<file path="src/rtl/seq_alu.sv">
// seq_alu: W-bit add/sub, Booth signed multiply and restoring unsigned divide with streamed results
// Ports: clk; rst (sync, active-low); in (X then Y under valid); op_codes (sampled with X);
//        o/ready/last result stream; ovf/err status (valid with ready); busy while executing.
module seq_alu #(
  parameter int W = 8
) (
  input  logic         clk,
  input  logic         rst,
  input  logic [W-1:0] in,
  input  logic [1:0]   op_codes,
  input  logic         valid,
  output logic [W-1:0] o,
  output logic         ready,
  output logic         last,
  output logic         ovf,
  output logic         err,
  output logic         busy
);
  localparam int CW = $clog2(W);
  typedef enum logic [2:0] {IDLE, GET_Y, EXEC, ITER, OUT_HI, OUT_LO} state_t;
  state_t state, state_n;
  logic [1:0] op;
  logic [W-1:0] q, m, sum, it_q;
  logic [W:0] a, mx, ba, ds, dd, it_a;
  logic q1, dz, v, last_it;
  logic [CW-1:0] cnt;
  // q holds X and becomes the multiplier / quotient register; a is one bit wider than a word
  always_comb begin
    mx = {m[W-1], m};
    ba = (q[0] && !q1) ? a - mx : (!q[0] && q1) ? a + mx : a;
    ds = {a[W-1:0], q[W-1]};
    dd = ds - {1'b0, m};
    it_a = op[0] ? (dd[W] ? ds : dd) : {ba[W], ba[W:1]};
    it_q = op[0] ? {q[W-2:0], !dd[W]} : {ba[0], q[W-1:1]};
    sum = op[0] ? q - m : q + m;
    v = (op[0] ? q[W-1] != m[W-1] : q[W-1] == m[W-1]) && sum[W-1] != q[W-1];
    last_it = cnt == CW'(W - 1);
    state_n = state;
    case (state)
      IDLE:    state_n = valid ? GET_Y : IDLE;
      GET_Y:   state_n = valid ? (op[1] ? ITER : EXEC) : GET_Y;
      EXEC:    state_n = OUT_LO;
      ITER:    state_n = last_it ? OUT_HI : ITER;
      OUT_HI:  state_n = OUT_LO;
      OUT_LO:  state_n = IDLE;
      default: state_n = IDLE;
    endcase
  end
  always_ff @(posedge clk) begin
    if (!rst) begin
      state <= IDLE;
      op    <= '0;
      q     <= '0;
      m     <= '0;
      a     <= '0;
      q1    <= 1'b0;
      dz    <= 1'b0;
      cnt   <= '0;
      o     <= '0;
      ready <= 1'b0;
      last  <= 1'b0;
      ovf   <= 1'b0;
      err   <= 1'b0;
      busy  <= 1'b0;
    end else begin
      state <= state_n;
      o     <= '0;
      ready <= 1'b0;
      last  <= 1'b0;
      ovf   <= 1'b0;
      err   <= 1'b0;
      case (state)
        IDLE: if (valid) begin
          q  <= in;
          op <= op_codes;
        end
        GET_Y: if (valid) begin
          m    <= in;
          a    <= '0;
          q1   <= 1'b0;
          cnt  <= '0;
          dz   <= op == 2'b11 && in == '0;
          busy <= 1'b1;
        end
        EXEC: begin
          o     <= sum;
          ovf   <= v;
          ready <= 1'b1;
          last  <= 1'b1;
        end
        ITER: begin
          a   <= it_a;
          q   <= it_q;
          q1  <= q[0];
          cnt <= cnt + 1'b1;
          // the high word is loaded straight from the final iteration so it strobes next cycle
          if (last_it) begin
            o     <= op[0] ? it_q : it_a[W-1:0];
            err   <= dz;
            ready <= 1'b1;
          end
        end
        OUT_HI: begin
          o     <= op[0] ? a[W-1:0] : q;
          err   <= dz;
          ready <= 1'b1;
          last  <= 1'b1;
        end
        OUT_LO: busy <= 1'b0;
        default: ;
      endcase
    end
  end
endmodule

</file>
<file path="config.mk">
export PLATFORM = ihp-sg13g2
export DESIGN_NAME = seq_alu
export DESIGN_NICKNAME = d
export VERILOG_FILES = /design/src/rtl/seq_alu.sv
export SDC_FILE = /design/constraint.sdc
export NUM_CORES = 1
export LEC_CHECK = 0
export BUFFER_PORTS_ARGS = -buffer_cell sg13g2_buf_2
export CAP_MARGIN = 20
export CORE_MARGIN = 20
export CORE_UTILIZATION = 50
export CTS_CLUSTER_DIAMETER = 50
export DETAILED_ROUTE_END_ITERATION = 6
export PLACE_DENSITY = 0.78
export SYNTH_ARGS = -nofsm -noshare
export SYNTH_HDL_FRONTEND = slang
export SYNTH_SLANG_ARGS = --single-unit
</file>
<file path="constraint.sdc">
create_clock -name clk -period 2.66 [get_ports clk]
set_input_delay 0 -clock clk [delete_from_list [all_inputs] [get_ports clk]]
set_output_delay 0 -clock clk [all_outputs]
set_load 0.02 [all_outputs]
</file>
# == Word level (Yosys, flattened, before mapping) ==
# Cells that the tools add are included.
# word_totals
regBits,48
latch_bits,0
mem_bits_rw,0
mem_bits_ro,0
inputBits,13
out_inout_bits,13
elab_cells,82
mem_count,0
# classes
addsub,6
multipliers,0
div_mod_pow,0
order_cmp,0
n_eq_ne,12
shifts,0
muxes,31
bitwise,0
n_reduce_logical,19
# op_table
op,count
8-bit two-way mux,6
9-bit two-way mux,5
8-bit case mux with 3 select lines,1
9-bit case mux with 2 select lines,1
8-bit case mux with 2 select lines,1
3-bit case mux with 4 select lines,1
2-bit AND reduction,6
9-bit adder,1
3-bit equality test (second input constant),3
9-bit by 8-bit subtractor with 9-bit output,1
9-bit subtractor,1
8-bit adder,1
8-bit zero test,1
1-bit two-way mux,8
1-bit case mux with 2 select lines,4
8-bit subtractor,1
3-bit by 2-bit equality test with 1-bit output (second input constant),2
3-bit two-way mux,2
3-bit case mux with 2 select lines,1
2-bit nonzero test,3
1-bit logical AND,4
2-bit != test (second input constant),2
3-bit by 1-bit adder with 3-bit output (second input constant),1
3-bit by 1-bit equality test with 1-bit output (second input constant),1
other kinds (7),10

# == Depth between registers and ports, before layout ==
# depth
word_depth,8
depth_mapped,13
ltp_nobuf,10

# == Worst setup path after synthesis ==
# OpenSTA, ideal clock, no wires.
# synth_path
path_type,register to register
from,reg m[1]
to,reg o[6]
setup_ns,0.126
t_arrival_ns,1.479
required_ns,2.534
slack_ns,1.055
stages_incl_launch_ff,13
path_buffers,2
period_less_slack_ns,1.605
cell_sequence,dfrbpq_1 > buf_16 > a22oi_1 > o21ai_1 > a21oi_2 > a221oi_1 > buf_2 > o21ai_1 > and2_2 > mux2_1 > nor4_2 > nand3_1 > a21oi_1
# synth_between
elab_chain_cells,7
word_cells_on_any_way,13
cone_classes,5 x add/sub; 8 x mux
# synth_lines
item,line,rtl
from (decl),23,"logic [W-1:0] q, m, sum, it_q;"
from (signal assigned),78,m <= in;
9-bit adder,30,ba = (q[0] && !q1) ? a - mx : (!q[0] && q1) ? a + mx : a;
9-bit two-way mux (2 in a row),30,
9-bit two-way mux,33,"it_a = op[0] ? (dd[W] ? ds : dd) : {ba[W], ba[W:1]};"
8-bit two-way mux,98,o <= op[0] ? it_q : it_a[W-1:0];
8-bit two-way mux,97,if (last_it) begin
8-bit case mux with 3 select lines (*),72,case (state)
to (signal assigned),86,o <= sum;
to (signal assigned),98,
to (signal assigned),104,o <= op[0] ? a[W-1:0] : q;
to (decl),12,"output logic [W-1:0] o,"
# Mark *: on every way between the ends. The rest lies on a longest branch, timed or not.
# A chain may end at the register's enable or synchronous reset.

# == Final worst setup path ==
# layout_path
from,reg m[0]
to,reg a[1]
# layout_between
elab_chain_cells,5
word_cells_on_any_way,8
cone_classes,3 x add/sub; 5 x mux
# layout_lines
item,line,rtl
9-bit adder,30,
9-bit two-way mux (2 in a row),30,
9-bit two-way mux (*),33,
9-bit case mux with 2 select lines (*),72,
to (signal assigned),92,a <= it_a;
to (decl),24,"logic [W:0] a, mx, ba, ds, dd, it_a;"
# Marked as above.

==> results.ini <==
[run_status]
status = completed

[clock_network]
cts_tree = done
cts-htree-levels = 3
cts_root_buf = buf_4
cts_made_buffers = 9
cts_buffer_depth = 2
postCtsSetupBuffers = 0
clk_latency_ns = 0.24
clk_pin_slew_worst_paths_ns = 0.05
cts_sinks = 48

[synthesis]
synth-seq-area-share = 0.2865
synthFlopType = dfrbpq_1
synth_top_cells_by_area = dfrbpq_1, a21oi_1, o21ai_1
yosysWarnings = 1
avgSynthCellArea_um2 = 12.77
syn_area_um2 = 8208
synth_top_area_frac = 0.2865
postSynthCellCount = 643
synth_cell_types = 37
ys_ff_latch = 48
yosys.area.top_type = dfrbpq_1

[critical_path]
reg2reg_slack_ns = 0.48
worstSetupStartpointType = register
cp_slowest_cell = dfrbpq_1
cpPeakStageDelay_ns = 0.26
critical_path_buf_inv_count = 2
crit_type = reg -> reg
crit_required_ns = 2.73
timing.rr.start = m[0]$_SDFFE_PN0P_
crit_family = compound AO/OA/AOI/OAI gates
arrival_ns = 2.26
r2r_cells = 12
r2r-end = a[1]$_SDFFE_PN0P_
cp-end-kind = register
path_cells = buf_1 -> nor2b_1 -> a21oi_2 -> a21oi_2 -> a21o_1 -> nand3_1 -> a21oi_2 -> xnor2_1 -> buf_1 -> nand2_1 -> xor2_1 -> a221oi_1
worstPathMaxFanout = 8
cp_common_cell = a21oi_2

[power_and_ir_drop]
leakage_nw = 468.3
vdd_drop_max_mv = 3.171
power.density_nw_per_um2 = 196.4

[sta]
worst_pin_slew_ns = 0.4197
fmax_ghz = 0.4580
setup_violations = 0
finalHoldViolations = 0
tns_ns = 0
finalHoldWorstSlack_ns = 0.04724
final-max-slew-violation-count = 0
rsz0062_at_grt = no
fin_crit_sh = 0.8209
slew_headroom = 0.8326
skew_ns = 0.008165
drv_fanout = 0
setup_ws_ns = 0.4765
min_period_ns = 2.184

[drt]
wl_per_cell_um = 24.23
ant_nets = 0
viasPerCell = 6.568
via_count = 4788
routed_wl_mm = 17.67
drtIter0Drc = 369
dr.pass1.iters = 4
route.detailed.drc = 0

[global_route]
antenna_found_initial = 0
grt_pass1_vias = 4508
grt_pass1_wl_mm = 28.43
grt_overflow = 0
grt_max_degree = 9
track_usage = 0.08471

[worst_hold_path]
min_path_type = in -> reg
hold_depth = 3
holdCritStartpoint = valid
min_to = busy$_SDFFE_PN0P_

[floorplanning]
fp-row-count = 33
ios = 26
die-area_um2 = 28270
start_util = 0.5154
die_width_um = 168.1
nWellTaps = 0
die_h_um = 168.1
core_area_um2 = 15930

[placed_design]
placedCellCount = 708
dp.final_hpwl_mm = 14.24
pre_cts_slack_ns = 0.5513
io_buffers = 25
place_congestion = 0.5010

[final_layout]
drive_gt1_frac = 0.06584
syn_to_final_growth_pct = 7.869
final_cell_mix = a21oi_1, nand2_1, o21ai_1
n_antenna_cell = 0
fillers = 946
final_common_cell = a21oi_1
fin_cells = 729
final_nets = 744
fin_util = 0.5559

[job]
cap_violations = 0

final cells by class:
cell class	instances	area [µm²]	share of cell area
Multi-Input combinational cell	505	5049	0.5703
Sequential cell	48	2351	0.2656
Timing Repair Buffer	95	843.7	0.09529
Tie cell	48	348.4	0.03934
Clock buffer	9	130.6	0.01475
Inverter	24	130.6	0.01475
worst reg2reg max path, stage delays in order, from the launching register on:
cell	delay (ns)
dfrbpq_1	0.26
buf_1	0.22
nor2b_1	0.20
a21oi_2	0.13
a21oi_2	0.11
a21o_1	0.12
nand3_1	0.12
a21oi_2	0.12
xnor2_1	0.13
buf_1	0.21
nand2_1	0.10
xor2_1	0.11
a221oi_1	0.20
synthesized netlist by cell type, types with 20 or more instances:
| cell | instances |
|---|---|
| buf_1 | 46 |
| o21ai_1 | 62 |
| nand3_1 | 23 |
| xnor2_1 | 23 |
| nor2_1 | 61 |
| nor3_1 | 20 |
| nor2b_1 | 27 |
| a22oi_1 | 21 |
| inv_1 | 24 |
| a221oi_1 | 20 |
| nand2_1 | 65 |
| a21oi_1 | 66 |
| dfrbpq_1 | 48 |
worst max path at each step:
stage                                 start           endpoint  slack, ns  cells after the start
after global placement    m[0]$_SDFFE_PN0P_  a[1]$_SDFFE_PN0P_       0.66                     12
after global routing      m[1]$_SDFFE_PN0P_     ovf$_SDFF_PN0_       0.34                     12
after floorplan           m[1]$_SDFFE_PN0P_    o[6]$_SDFF_PN0_       1.06                     12
after CTS                 m[0]$_SDFFE_PN0P_  a[1]$_SDFFE_PN0P_       0.54                     12
final                     m[0]$_SDFFE_PN0P_  a[1]$_SDFFE_PN0P_       0.48                     12
after detailed placement  m[0]$_SDFFE_PN0P_  a[1]$_SDFFE_PN0P_       0.55                     12
layer usage:
metal	wire [µm]	global-route usage	share of wire
Metal4	1256	0.002418	0.071
Metal3	7495	0.1252	0.42
Metal5	35	0	0.0020
Metal2	8879	0.2234	0.50
report_power, final:
| group | internal, mW | total [mW] | switching, mW |
|---|---|---|---|
| clock | 0.125 | 0.287 | 0.162 |
| combinational | 0.171 | 0.420 | 0.249 |
| sequential | 1.01 | 1.03 | 0.0254 |
| total | 1.30 | 1.74 | 0.437 |
metrics by stage:
stage               area [µm²]  power [mW]
finish                    8854       1.739
global route              8854       1.812
floorplan                 8549       1.366
detailed placement        8528       1.444
CTS                       8854       1.745
global placement          8528       1.431
sequential cells by signal (all words and copies together) (netlist names):
signal  flops
m           8
op          2
q           8
busy        1
q1          1
last        1
err         1
a           9
cnt         3
dz          1
o           8
ready       1
state       3
ovf         1
repair_timing:
item                                   in CTS  in global routing
endpoints found under the hold margin      14                  0
gates resized for setup                     0                  0
hold buffers                               12                  0
cell families (layout without fill, tap and decap cells):
logic type / after synthesis / after routing / share of synthesized area
simple gates: 262 / 262 / 0.2779
compound gates: 190 / 190 / 0.2387
buf+inv: 89 / 128 / 0.09749
flops: 48 / 48 / 0.2865
xor+xnor: 42 / 42 / 0.07428
mux: 11 / 11 / 0.02432
other cells: 1 / 48 / 0.0008843
No activity file was read; power rests on OpenSTA's default activity.
